--- config.mk ---
export PLATFORM = asap7
export DESIGN_NAME = estacao_reserva
export DESIGN_NICKNAME = d
export VERILOG_FILES = /design/src/rtl/tomasulo_pkg.sv /design/src/rtl/seletor_prioridade.sv /design/src/rtl/estacao_reserva.sv
export SDC_FILE = /design/constraint.sdc
export NUM_CORES = 1
export LEC_CHECK = 0
export BUFFER_PORTS_ARGS = -buffer_cell BUFx2_ASAP7_75t_R
export CAP_MARGIN = 10
export CORE_MARGIN = 1.5
export CORE_UTILIZATION = 35
export CORNER = TC
export DETAILED_ROUTE_END_ITERATION = 6
export SYNTH_ARGS = -nofsm -noshare
export SYNTH_HDL_FRONTEND = slang
export SYNTH_HIERARCHICAL = 1
export SYNTH_MINIMUM_KEEP_SIZE = 0
export SYNTH_SLANG_ARGS = --single-unit
--- constraint.sdc ---
# times in ps, capacitances in fF
create_clock -name clock -period 390 [get_ports clock]
set_input_delay 117 -clock clock [delete_from_list [all_inputs] [get_ports clock]]
set_output_delay 117 -clock clock [all_outputs]
set_load 2 [all_outputs]
--- src/rtl/tomasulo_pkg.sv ---
// Shared widths, constants and types for the Tomasulo datapath blocks.
package tomasulo_pkg;
    localparam int DADO_W = 16;
    localparam int TAG_W  = 4;
    localparam int DEST_W = 3;
    localparam int OP_W   = 2;

    localparam logic [TAG_W-1:0] TAG_NENHUM = 4'd0;
    localparam logic [OP_W-1:0]  OP_SUB     = 2'b01;

    typedef enum logic {OCIOSO, ESPERA} estado_t;

    typedef struct packed {
        logic              busy;
        logic [OP_W-1:0]   op;
        logic [DADO_W-1:0] vj;
        logic [TAG_W-1:0]  qj;
        logic [DADO_W-1:0] vk;
        logic [TAG_W-1:0]  qk;
        logic [DEST_W-1:0] dest;
    } entrada_t;
endpackage

--- src/rtl/seletor_prioridade.sv ---
// Lowest-index-first priority select over a request vector.
module seletor_prioridade #(
    parameter int N     = 3,
    parameter int IDX_W = $clog2(N)
) (
    input  logic [N-1:0]     req_i,
    output logic [IDX_W-1:0] idx_o,
    output logic             valid_o
);
    always_comb begin
        idx_o   = '0;
        valid_o = 1'b0;
        for (int i = N - 1; i >= 0; i--) begin
            if (req_i[i]) begin
                idx_o   = IDX_W'(i);
                valid_o = 1'b1;
            end
        end
    end
endmodule

--- src/rtl/estacao_reserva.sv ---
// Reservation-station bank feeding one functional unit via the nova/UF_atoa/V_pronto handshake.
module estacao_reserva
    import tomasulo_pkg::*;
#(
    parameter int               NUM_ENT  = 3,
    parameter logic [TAG_W-1:0] TAG_BASE = 4'd1
) (
    input  logic              clock,
    input  logic              reset,
    input  logic              emite,
    input  logic [OP_W-1:0]   opcode_in,
    input  logic [DADO_W-1:0] Vj_in,
    input  logic [TAG_W-1:0]  Qj_in,
    input  logic [DADO_W-1:0] Vk_in,
    input  logic [TAG_W-1:0]  Qk_in,
    input  logic [DEST_W-1:0] dest_in,
    output logic              rs_cheia,
    output logic [TAG_W-1:0]  tag_emitida,
    input  logic              cdb_valido,
    input  logic [TAG_W-1:0]  cdb_tag,
    input  logic [DADO_W-1:0] cdb_valor,
    input  logic              UF_atoa,
    input  logic              V_pronto,
    output logic              nova,
    output logic [OP_W-1:0]   opcode_out,
    output logic [DADO_W-1:0] Vj_out,
    output logic [DADO_W-1:0] Vk_out,
    output logic [DEST_W-1:0] dest_out,
    output logic [TAG_W-1:0]  Qi_out
);
    localparam int IDX_W = $clog2(NUM_ENT);

    entrada_t [NUM_ENT-1:0] ent_q, ent_d;
    estado_t                estado_q, estado_d;
    logic [IDX_W-1:0]       idx_q, idx_d;

    logic              nova_q, nova_d;
    logic [OP_W-1:0]   op_out_q, op_out_d;
    logic [DADO_W-1:0] vj_out_q, vj_out_d;
    logic [DADO_W-1:0] vk_out_q, vk_out_d;
    logic [DEST_W-1:0] dest_out_q, dest_out_d;
    logic [TAG_W-1:0]  qi_out_q, qi_out_d;

    logic [NUM_ENT-1:0] livre, pronto;
    logic [IDX_W-1:0]   livre_idx, pronto_idx;
    logic               livre_ok, pronto_ok;

    always_comb begin
        for (int i = 0; i < NUM_ENT; i++) begin
            livre[i]  = ~ent_q[i].busy;
            // The entry held by the functional unit must not be picked twice.
            pronto[i] = ent_q[i].busy && (ent_q[i].qj == TAG_NENHUM) &&
                        (ent_q[i].qk == TAG_NENHUM) &&
                        !((estado_q == ESPERA) && (idx_q == IDX_W'(i)));
        end
    end

    seletor_prioridade #(.N(NUM_ENT), .IDX_W(IDX_W)) u_sel_livre (
        .req_i   (livre),
        .idx_o   (livre_idx),
        .valid_o (livre_ok)
    );

    seletor_prioridade #(.N(NUM_ENT), .IDX_W(IDX_W)) u_sel_pronto (
        .req_i   (pronto),
        .idx_o   (pronto_idx),
        .valid_o (pronto_ok)
    );

    assign rs_cheia    = ~livre_ok;
    assign tag_emitida = TAG_BASE + TAG_W'(livre_idx);

    always_comb begin
        ent_d      = ent_q;
        estado_d   = estado_q;
        idx_d      = idx_q;
        nova_d     = 1'b0;
        op_out_d   = op_out_q;
        vj_out_d   = vj_out_q;
        vk_out_d   = vk_out_q;
        dest_out_d = dest_out_q;
        qi_out_d   = qi_out_q;

        for (int i = 0; i < NUM_ENT; i++) begin
            if (cdb_valido && ent_q[i].busy && (ent_q[i].qj != TAG_NENHUM) &&
                (ent_q[i].qj == cdb_tag)) begin
                ent_d[i].vj = cdb_valor;
                ent_d[i].qj = TAG_NENHUM;
            end
            if (cdb_valido && ent_q[i].busy && (ent_q[i].qk != TAG_NENHUM) &&
                (ent_q[i].qk == cdb_tag)) begin
                ent_d[i].vk = cdb_valor;
                ent_d[i].qk = TAG_NENHUM;
            end
        end

        // A broadcast in the issue cycle would otherwise be missed by the new entry.
        if (emite && livre_ok) begin
            ent_d[livre_idx].busy = 1'b1;
            ent_d[livre_idx].op   = opcode_in;
            ent_d[livre_idx].dest = dest_in;
            if (cdb_valido && (Qj_in != TAG_NENHUM) && (Qj_in == cdb_tag)) begin
                ent_d[livre_idx].vj = cdb_valor;
                ent_d[livre_idx].qj = TAG_NENHUM;
            end else begin
                ent_d[livre_idx].vj = Vj_in;
                ent_d[livre_idx].qj = Qj_in;
            end
            if (cdb_valido && (Qk_in != TAG_NENHUM) && (Qk_in == cdb_tag)) begin
                ent_d[livre_idx].vk = cdb_valor;
                ent_d[livre_idx].qk = TAG_NENHUM;
            end else begin
                ent_d[livre_idx].vk = Vk_in;
                ent_d[livre_idx].qk = Qk_in;
            end
        end

        case (estado_q)
            OCIOSO: begin
                if (pronto_ok && UF_atoa) begin
                    nova_d     = 1'b1;
                    op_out_d   = ent_q[pronto_idx].op;
                    vj_out_d   = ent_q[pronto_idx].vj;
                    vk_out_d   = ent_q[pronto_idx].vk;
                    dest_out_d = ent_q[pronto_idx].dest;
                    qi_out_d   = TAG_BASE + TAG_W'(pronto_idx);
                    idx_d      = pronto_idx;
                    estado_d   = ESPERA;
                end
            end
            ESPERA: begin
                if (V_pronto) begin
                    ent_d[idx_q].busy = 1'b0;
                    estado_d          = OCIOSO;
                end
            end
            default: estado_d = OCIOSO;
        endcase
    end

    always_ff @(posedge clock) begin
        if (reset) begin
            ent_q      <= '0;
            estado_q   <= OCIOSO;
            idx_q      <= '0;
            nova_q     <= 1'b0;
            op_out_q   <= '0;
            vj_out_q   <= '0;
            vk_out_q   <= '0;
            dest_out_q <= '0;
            qi_out_q   <= '0;
        end else begin
            ent_q      <= ent_d;
            estado_q   <= estado_d;
            idx_q      <= idx_d;
            nova_q     <= nova_d;
            op_out_q   <= op_out_d;
            vj_out_q   <= vj_out_d;
            vk_out_q   <= vk_out_d;
            dest_out_q <= dest_out_d;
            qi_out_q   <= qi_out_d;
        end
    end

    assign nova       = nova_q;
    assign opcode_out = op_out_q;
    assign Vj_out     = vj_out_q;
    assign Vk_out     = vk_out_q;
    assign dest_out   = dest_out_q;
    assign Qi_out     = qi_out_q;
endmodule
--- asap7_excerpts/config.mk ---
# Excerpt of asap7/config.mk
# The design's config.mk overrides what is set with ?=.
export DONT_USE_CELLS          = *x1p*_ASAP7* *xp*_ASAP7*
export DONT_USE_CELLS          += SDF* ICG*
export IO_PLACER_H             ?= M4
export IO_PLACER_V             ?= M5
export MIN_ROUTING_LAYER       ?= M2
export MIN_CLK_ROUTING_LAYER   ?= M4
export MAX_ROUTING_LAYER       ?= M7
--- asap7_excerpts/tech.lef ---
# Excerpt of asap7/lef/asap7_tech_1x_201209.lef
LAYER M2
  TYPE ROUTING ;
  DIRECTION HORIZONTAL ;
  WIDTH 0.018 ;
  PITCH 0.045 0.036 ;
END M2
LAYER M3
  TYPE ROUTING ;
  DIRECTION VERTICAL ;
  PITCH 0.036 ;
  WIDTH 0.018 ;
END M3
LAYER M4
  TYPE ROUTING ;
  DIRECTION HORIZONTAL ;
  PITCH 0.048 ;
  WIDTH 0.024 ;
END M4
LAYER M5
  TYPE ROUTING ;
  DIRECTION VERTICAL ;
  PITCH 0.048 ;
  WIDTH 0.024 ;
END M5
LAYER M6
  TYPE ROUTING ;
  DIRECTION HORIZONTAL ;
  PITCH 0.064 ;
  WIDTH 0.032 ;
END M6
LAYER M7
  TYPE ROUTING ;
  DIRECTION VERTICAL ;
  PITCH 0.064 ;
  WIDTH 0.032 ;
  TYPE ROUTING ;
  DIRECTION VERTICAL ;
END M7
# Excerpt of asap7/lef/asap7sc7p5t_28_R_1x_220121a.lef
SITE asap7sc7p5t
  CLASS CORE ;
  SIZE 0.054 BY 0.270 ;
END asap7sc7p5t
--- asap7_excerpts/setRC.tcl ---
# Excerpt of asap7/setRC.tcl
# kohm/um and fF/um, for estimates until the routed wires are extracted.
set_layer_rc -layer M2 -resistance 4.62311E-02 -capacitance 1.84542E-01
set_layer_rc -layer M3 -resistance 3.63251E-02 -capacitance 1.53955E-01
set_layer_rc -layer M4 -resistance 2.03083E-02 -capacitance 1.89434E-01
set_layer_rc -layer M5 -resistance 1.93005E-02 -capacitance 1.71593E-01
set_layer_rc -layer M6 -resistance 1.18619E-02 -capacitance 1.76146E-01
set_layer_rc -layer M7 -resistance 1.25311E-02 -capacitance 1.47030E-01
set_wire_rc -signal -resistance 3.23151E-02 -capacitance 1.73323E-01
set_wire_rc -clock -resistance 5.13971E-02 -capacitance 1.44549E-01
--- asap7_excerpts/cells.lib ---
/* Parts of the Liberty data used for synthesis and timing (excerpt, values as in the source).
   Cells: for some kinds of gate, the type with the most instances after synthesis. Some cells of
   the worst setup path after synthesis are included. Some of that path's arcs have their delay
   table, with only the index points near the path's slews and loads. Further tables are examples,
   with their first few index points only. Units and nominal conditions, the same in each file, are
   given once. Other cells, attributes and tables are omitted. */
/* asap7/lib/NLDM/asap7sc7p5t_INVBUF_RVT_TT_nldm_220122.lib.gz */
library (asap7sc7p5t_INVBUF_RVT_TT_nldm_211120) {
  delay_model : table_lookup;
  capacitive_load_unit (1,ff);
  leakage_power_unit : "1pW";
  time_unit : "1ps";
  voltage_unit : "1V";
  nom_temperature : 25;
  nom_voltage : 0.7;
  operating_conditions (PVT_0P7V_25C) {
    process : 1;
    temperature : 25;
    voltage : 0.7;
  }
  lu_table_template (delay_template_7x7_x1) {
    variable_1 : input_net_transition;
    variable_2 : total_output_net_capacitance;
  }
  cell (BUFx2_ASAP7_75t_R) {
    area : 0.0729;
    leakage_power () {
      value : 136.426;
    }
    pin (Y) {
      direction : output;
      function : "A";
    }
    pin (A) {
      direction : input;
      capacitance : 0.534279;
    }
  }
  cell (BUFx3_ASAP7_75t_R) {
    area : 0.08748;
    pin (Y) {
      direction : output;
      function : "A";
      timing () {
        related_pin : "A";
        timing_sense : positive_unate;
        timing_type : combinational;
        cell_rise (delay_template_7x7_x1) {
          index_1 ("10, 20");
          index_2 ("5.76, 11.52");
          values ( \
            "23.7218, 31.6066", \
            "26.961, 34.7612" \
          );
        }
      }
    }
    pin (A) {
      direction : input;
      capacitance : 0.62959;
    }
  }
  cell (INVx2_ASAP7_75t_R) {
    area : 0.05832;
    pin (Y) {
      direction : output;
      function : "!A";
      timing () {
        related_pin : "A";
        timing_sense : negative_unate;
        timing_type : combinational;
        cell_fall (delay_template_7x7_x1) {
          index_1 ("10, 20, 40");
          index_2 ("1.44, 2.88, 5.76, 11.52");
          values ( \
            "7.30973, 9.83937, 14.5092, 23.8839", \
            "9.59509, 12.9774, 18.1067, 27.4291", \
            "12.5998, 17.2747, 24.2315, 34.7631" \
          );
        }
      }
    }
    pin (A) {
      direction : input;
      capacitance : 1.19281;
    }
  }
}
/* asap7/lib/NLDM/asap7sc7p5t_SEQ_RVT_TT_nldm_220123.lib */
library (asap7sc7p5t_SEQ_RVT_TT_nldm_220123) {
  lu_table_template (delay_template_7x7) {
    variable_1 : input_net_transition;
    variable_2 : total_output_net_capacitance;
  }
  power_lut_template (passive_power_template_7x1) {
    variable_1 : input_transition_time;
  }
  cell (DFFHQNx1_ASAP7_75t_R) {
    area : 0.2916;
    leakage_power () {
      value : 229.737;
    }
    pin (QN) {
      direction : output;
      function : "IQN";
      timing () {
        related_pin : "CLK";
        timing_sense : non_unate;
        timing_type : rising_edge;
        cell_fall (delay_template_7x7) {
          index_1 ("5, 10, 20");
          index_2 ("1.44, 2.88, 5.76");
          values ( \
            "50.6291, 58.9449, 71.3712", \
            "52.3665, 60.6831, 73.1098", \
            "55.6394, 63.9543, 76.3841" \
          );
        }
      }
    }
    pin (CLK) {
      direction : input;
      capacitance : 0.474736;
      internal_power () {
        when : "(!D * !QN)";
        fall_power (passive_power_template_7x1) {
          index_1 ("5, 10, 20");
          values ( \
            "0.573837, 0.570405, 0.564506" \
          );
        }
      }
    }
    pin (D) {
      direction : input;
      capacitance : 0.558822;
    }
    ff (IQN,IQNN) {
      clocked_on : "CLK";
      next_state : "!D";
    }
  }
}
/* asap7/lib/NLDM/asap7sc7p5t_SIMPLE_RVT_TT_nldm_211120.lib.gz */
library (asap7sc7p5t_SIMPLE_RVT_TT_nldm_211120) {
  lu_table_template (delay_template_7x7_x1) {
    variable_1 : input_net_transition;
    variable_2 : total_output_net_capacitance;
  }
  cell (AND3x1_ASAP7_75t_R) {
    area : 0.08748;
    leakage_power () {
      value : 100.76;
    }
    pin (Y) {
      direction : output;
      function : "(A * B * C)";
    }
    pin (A) {
      direction : input;
      capacitance : 0.589755;
    }
    pin (B) {
      direction : input;
      capacitance : 0.553015;
    }
    pin (C) {
      direction : input;
      capacitance : 0.55229;
    }
  }
  cell (AND3x2_ASAP7_75t_R) {
    area : 0.10206;
    pin (Y) {
      direction : output;
      function : "(A * B * C)";
      timing () {
        related_pin : "B";
        timing_sense : positive_unate;
        timing_type : combinational;
        cell_rise (delay_template_7x7_x1) {
          index_1 ("10, 20, 40");
          index_2 ("1.44, 2.88");
          values ( \
            "29.0595, 33.2905", \
            "31.3807, 35.5937", \
            "35.785, 40.0174" \
          );
        }
      }
    }
    pin (A) {
      direction : input;
      capacitance : 0.590458;
    }
    pin (B) {
      direction : input;
      capacitance : 0.550805;
    }
    pin (C) {
      direction : input;
      capacitance : 0.584114;
    }
  }
  cell (OR2x2_ASAP7_75t_R) {
    area : 0.08748;
    pin (Y) {
      direction : output;
      function : "(A) + (B)";
      timing () {
        related_pin : "A";
        timing_sense : positive_unate;
        timing_type : combinational;
        cell_fall (delay_template_7x7_x1) {
          index_1 ("10, 20, 40, 80");
          index_2 ("1.44, 2.88");
          values ( \
            "24.6665, 28.09", \
            "27.2694, 30.695", \
            "31.9169, 35.3714", \
            "38.7276, 42.3863" \
          );
        }
      }
    }
    pin (A) {
      direction : input;
      capacitance : 0.506717;
    }
    pin (B) {
      direction : input;
      capacitance : 0.520764;
    }
  }
}
* Word-level counts from Yosys, hierarchy flattened
Index checks and enable logic that the tools add are counted.
** Word-level totals
- Flip-flop bits (word level) :: 183
- Logic and storage cells :: 160
** Operators by class
- Add/sub/neg operators :: 2
- Order comparisons :: 5
- Equality and inequality tests :: 10
- Mux-type cells :: 57
- Bitwise operators :: 2
- Reduce and logical (&&, ||, !) cells :: 55
** Operator list (number)
- bitwise mux 138 bit :: 12
- two-way mux 138 bit :: 6
- demux 46 bit (select 2 bit) :: 8
- two-way mux 20 bit :: 6
- binary-select mux 46 bit (select 2 bit) :: 1
- two-way mux 46 bit :: 2
- two-way mux 45 bit :: 2
- two-way mux 43 bit :: 1
- logical AND 1 bit :: 35
- equality test 4 bit :: 8
- nonzero test 4 bit :: 8
- two-way mux 27 bit :: 1
- zero test 4 bit :: 6
- two-way mux 23 bit :: 1
- two-way mux 2 bit :: 6
- less-than comparator 2 x 3 -> 1 bit, second input constant :: 3
- two-way mux 1 bit :: 8
- two-way mux 7 bit :: 1
- adder 1 x 2 -> 3 bit, first input constant :: 2
- greater-or-equal comparator 2 x 1 -> 1 bit, second input constant :: 2
- zero test 1 bit :: 3
- two-way mux 3 bit :: 1
- equality test 2 x 1 -> 1 bit, second input constant :: 1
- equality test 2 bit, second input constant :: 1
- 5 further kinds :: 6

* Depth between registers and ports, before layout
- Word-level depth :: 21
- Gate-level depth with buffers :: 11
- Mapped depth without buffers :: 10

* Modules after synthesis
The synthesis kept the hierarchy.
** By module, submodules not included
- estacao_reserva :: instances 1, cells each 1467, area each 183.854 µm²
- seletor_prioridade :: instances 2, cells each 5, area each 0.379 µm²

* Least setup slack after synthesis
Ideal clock, no wire load.
- Path kind :: register -> output
- From :: register ent_q[45] (netlist bit)
- To :: output tag_emitida[1]
- Arrival time :: 235.4 ps
- Slack :: 37.6 ps
- Stages on the path, launching flop included :: 8
- Path buffers :: 2
- Cells stage by stage :: DFFHQNx1 -> INVx2 -> AND3x2 -> BUFx3 -> INVx2 -> AND2x2 -> BUFx2 -> OR2x2
** Between the ends
- Longest elaborated chain between the ends :: 2
** Ends and longest elaborated chain
- start, declared :: RTL line estacao_reserva.sv:33 : entrada_t [NUM_ENT-1:0] ent_q, ent_d;
- start signal, assigned :: RTL line estacao_reserva.sv:153 : ent_q <= ent_d;
- two-way mux 2 bit :: RTL line seletor_prioridade.sv:14 : if (req_i[i]) begin
- via livre_idx[1] :: RTL line estacao_reserva.sv:45 : logic [IDX_W-1:0] livre_idx, pronto_idx;
- adder 1 x 2 -> 3 bit :: RTL line estacao_reserva.sv:71 : assign tag_emitida = TAG_BASE + TAG_W'(livre_idx);
- end, declared :: RTL line estacao_reserva.sv:18 : output logic [TAG_W-1:0] tag_emitida,
The timed path passes the listed nets, and every way through them passes these cells.

* Worst setup path in the final report
- From :: register ent_q[45] (netlist bit)
- To :: output tag_emitida[2]
Same word-level chain as after synthesis.

* Use of the excerpt's cells after synthesis
** Cells by type
- DFFHQNx1 :: number 182, area 53.071 µm²
- AND3x1 :: number 163, area 14.259 µm²
- BUFx2 :: number 136, area 9.914 µm²
- OR2x2 :: number 36, area 3.149 µm²
- BUFx3 :: number 7, area 0.612 µm²
- INVx2 :: number 3, area 0.175 µm²
- AND3x2 :: number 2, area 0.204 µm²
- other types (30) :: number 948, area 103.226 µm²
- total :: number 1477, area 184.612 µm²

* Cell delays on the worst setup path before layout
Ideal clock, no wire load.
** Start of the path
- Path kind :: register -> output
- Launch clock arrival :: 0.0 ps
** Arc by arc
- DFFHQNx1 :: pins CLK -> QN, edges rise -> fall, slew at the input 0.0 ps, fanout 4, output load 2.96 fF, cell delay 57.5 ps
- INVx2 :: pins A -> Y, edges fall -> rise, slew at the input 35.5 ps, fanout 2, output load 1.08 fF, cell delay 12.8 ps
- AND3x2 :: pins B -> Y, edges rise -> rise, slew at the input 14.0 ps, fanout 2, output load 1.22 fF, cell delay 29.3 ps
- BUFx3 :: pins A -> Y, edges rise -> rise, slew at the input 14.0 ps, fanout 10, output load 7.76 fF, cell delay 27.7 ps
- INVx2 :: pins A -> Y, edges rise -> fall, slew at the input 26.8 ps, fanout 10, output load 5.72 fF, cell delay 20.1 ps
- AND2x2 :: pins A -> Y, edges fall -> fall, slew at the input 24.1 ps, fanout 5, output load 2.68 fF, cell delay 29.5 ps
- BUFx2 :: pins A -> Y, edges fall -> fall, slew at the input 14.2 ps, fanout 10, output load 5.38 fF, cell delay 29.3 ps
- OR2x2 :: pins A -> Y, edges fall -> fall, slew at the input 22.4 ps, fanout 1, output load 2.00 fF, cell delay 29.2 ps
** End of the path
- Arrival time :: 235.4 ps
- Required time :: 273.0 ps
- Slack :: 37.6 ps

==> results.py <==
metrics = {
    "layout": {
        "syn_to_final_growth_pct": 10.6,
        "design_area_um2": 204,
        "n_antenna_cell": 0,
        "drive_above_1_share_pct": 41.7,
        "layout.nets": 1620,
    },
    "clock_tree": {
        "clk_latency_ps": 82,
        "cts_hold_buf": 0,
        "clock_sinks": 182,
        "cts-root-buf": "BUFx8",
        "clk_path_buf_depth": 2,
        "path_clk_slew_ps": 14,
        "cts_tree": "done",
        "htreeDepth": 4,
        "cts_made_buffers": 17,
    },
    "floorplan": {
        "die_h_um": 26.0,
        "start_util_pct": 35.5,
        "core_area_um2": 521,
        "dieArea_um2": 674,
        "rows": 84,
        "die_x_um": 26.0,
        "boundaryPins": 118,
    },
    "detailed_routing": {
        "drc_errors": 0,
        "drt_iter0_drc": 395,
        "drtAntennaViolNets": 0,
        "wl_um": 5190,
        "drt-pass1-iter-count": 4,
        "wl_per_cell_um": 3.00,
        "vias_per_cell": 8.45,
        "via_count": 14600,
    },
    "critical_path": {
        "cpPeakStageDelay_ps": 61,
        "cp.arrival_ps": 272,
        "critPathMaxFanout": 11,
        "crit_path_start_kind": "flop",
        "required_ps": 273,
        "slowest_stage": "DFFHQNx1",
        "crit_chain": "INVx2 -> AND3x4 -> BUFx4f -> AND2x2 -> BUFx2",
        "critPathCaptureType": "primary output",
        "path_class": "flop to primary output",
    },
    "synthesis": {
        "seq_area_frac_synth_pct": 28.7,
        "ys_warn_count": 34,
        "syn_avg_cell_area_um2": 0.125,
        "ys.flop_type": "DFFHQNx1",
        "synthCells": 1477,
        "synthArstFlopShare_pct": 0,
        "ys_seq_elements": 182,
        "synth_area_um2": 185,
        "ys_types": 37,
    },
    "grt": {
        "track_usage_pct": 9.04,
        "grt_first_pass_wirelength_um": 7680,
        "grt.overflow.total": 0,
        "grt_max_degree": 86,
        "grt_pass1_vias": 12700,
    },
    "outcome": {
        "status": "finished, final reports clean",
    },
    "power_and_ir_drop": {
        "power_mw": 1.63,
        "powerDensity_mw_per_mm2": 8010,
        "leakagePower_nw": 208,
        "max-vdd-ir-drop_mv": 2.86,
    },
    "placement": {
        "placed_area_um2": 195,
        "dp_hpwl_um": 3860,
        "gp_congestion": 0.601,
        "pre_cts_slack_ps": 6.14,
        "portBuffers": 115,
    },
    "timing": {
        "hold_ws_ps": 58.4,
        "worstMarginPinSlew_ps": 231,
        "period_share_pct": 99.8,
        "setup_viol": 0,
        "max_freq_mhz": 2570,
        "final-max-slew-violation-count": 0,
        "timing.slew.headroom_pct": 27.9,
        "rsz0062_at_grt": "true",
        "clock_skew_ps": 7.71,
        "hold_viol": 0,
        "period_minus_slack_ps": 389,
        "worst_slack_ps": 0.667,
    },
    "min_path": {
        "hold_path_class": "flop to flop",
    },
    "run": {
        "max_cap_violations": 0,
    },
}
-- registers in the layout (all words and copies together) (netlist names) --
| signal | cells |
|---|---|
| Vk_out | 16 |
| estado_q | 1 |
| ent_q | 138 |
| dest_out | 3 |
| Qi_out | 3 |
| Vj_out | 16 |
| idx_q | 2 |
| nova | 1 |
| opcode_out | 2 |
-- cell type report --
class	instances	area, um^2
clock buffer	23	6.42
clock inverter	9	1.56
fill	2500	316
inverter	105	4.72
multi-input combinational	1029	114
sequential	182	53.1
tap	168	4.90
tie	2	0.0875
timing repair buffer	212	19.1
-- layout by cell type (no fill, tap or decap), types with 3 or more instances in the layout --
| cell type | count |
|---|---|
| AOI21x1 | 64 |
| BUFx4f | 6 |
| OAI21x1 | 6 |
| DFFHQNx1 | 182 |
| INVx1 | 100 |
| AND2x4 | 3 |
| NAND3x1 | 3 |
| BUFx6f | 30 |
| OAI22x1 | 63 |
| INVx2 | 3 |
| BUFx2 | 113 |
| AND4x1 | 9 |
| INVx5 | 4 |
| OR2x2 | 36 |
| AOI211x1 | 33 |
| XNOR2x1 | 11 |
| AO221x1 | 15 |
| OA22x2 | 33 |
| XNOR2x2 | 9 |
| BUFx16f | 16 |
| AND3x1 | 163 |
| AO32x1 | 15 |
| NOR2x1 | 36 |
| INVx3 | 3 |
| OR4x1 | 34 |
| OR3x1 | 59 |
| NAND2x1 | 25 |
| AND5x2 | 3 |
| XOR2x2 | 9 |
| OA31x2 | 33 |
| OA21x2 | 93 |
| OA211x2 | 84 |
| BUFx3 | 63 |
| BUFx10 | 4 |
| AO21x1 | 89 |
| AND2x2 | 94 |
-- cells in the mapped netlist (59+ instances only) --
cell	n	area share [%]
OA211x2	84	5.3
OA21x2	93	5.1
DFFHQNx1	182	29
INVx1	102	2.4
AND3x1	163	7.7
AND2x2	97	4.6
AO21x1	89	4.2
BUFx2	136	5.4
AOI21x1	64	4.0
OAI22x1	63	5.0
OR3x1	59	2.8
-- stage by stage --
stage | instances | util (%) | TNS, ps
2_1_floorplan | 1478 | - | 0
3_3_place_gp | 1693 | 37.5 | 0
3_5_place_dp | 1693 | 37.5 | 0
4_1_cts | 1728 | 39.2 | -1.68
5_1_grt | 1730 | 39.2 | -19.5
6_report | 1730 | 39.2 | 0
-- critical path: cells and delay by family, from the launching register on --
| family | cells | cell delay [ps] |
|---|---|---|
| simple gates | 2 | 59 |
| buf+inv | 3 | 67 |
| flops | 1 | 61 |
-- final timing paths --
kind	start	end	slack (ps)	cells past startpoint
max	ent_q[45]$_SDFF_PP0_	tag_emitida[2]	0.7	5
min	Vj_out[9]$_SDFFE_PP0P_	Vj_out[9]$_SDFFE_PP0P_	58	1
max reg2reg	ent_q[137]$_SDFF_PP0_	ent_q[114]$_SDFF_PP0_	19	8
min reg2reg	Vj_out[9]$_SDFFE_PP0P_	Vj_out[9]$_SDFFE_PP0P_	58	1
-- repair_timing --
item | in CTS | in global routing
gates cloned | 0 | 0
setup endpoints to repair | 3 | 34
hold endpoints to repair | 0 | 0
setup buffers | 5 | 2
pin swaps | 2 | 1
resized for setup | 13 | 3
-- cells by family after synthesis --
group	after synthesis	synth area share, %
other	1	0.0237
AO/OA/AOI/OAI	528	35.8
buffers and inverters	265	9.48
flip-flops	182	28.7
XOR/XNOR	29	2.61
AND/OR/NAND/NOR	472	23.3
-- where the power goes --
group / switching, mW / internal, mW
clock: 0.252 / 0.359
combinational: 0.205 / 0.179
sequential: 0.0251 / 0.614
total: 0.482 / 1.15
-- per-layer routing --
layer	part of all wire, %	up-vias	track usage, %	routed length (um)
M1	-	5462	-	-
M2	42	7961	23.4	2200
M3	44	1094	16.0	2270
M4	12	102	3.11	611
M5	2.1	0	1.76	110
M6	0	0	0	0
M7	0	-	0	0
No activity file was read; power rests on OpenSTA's default activity.
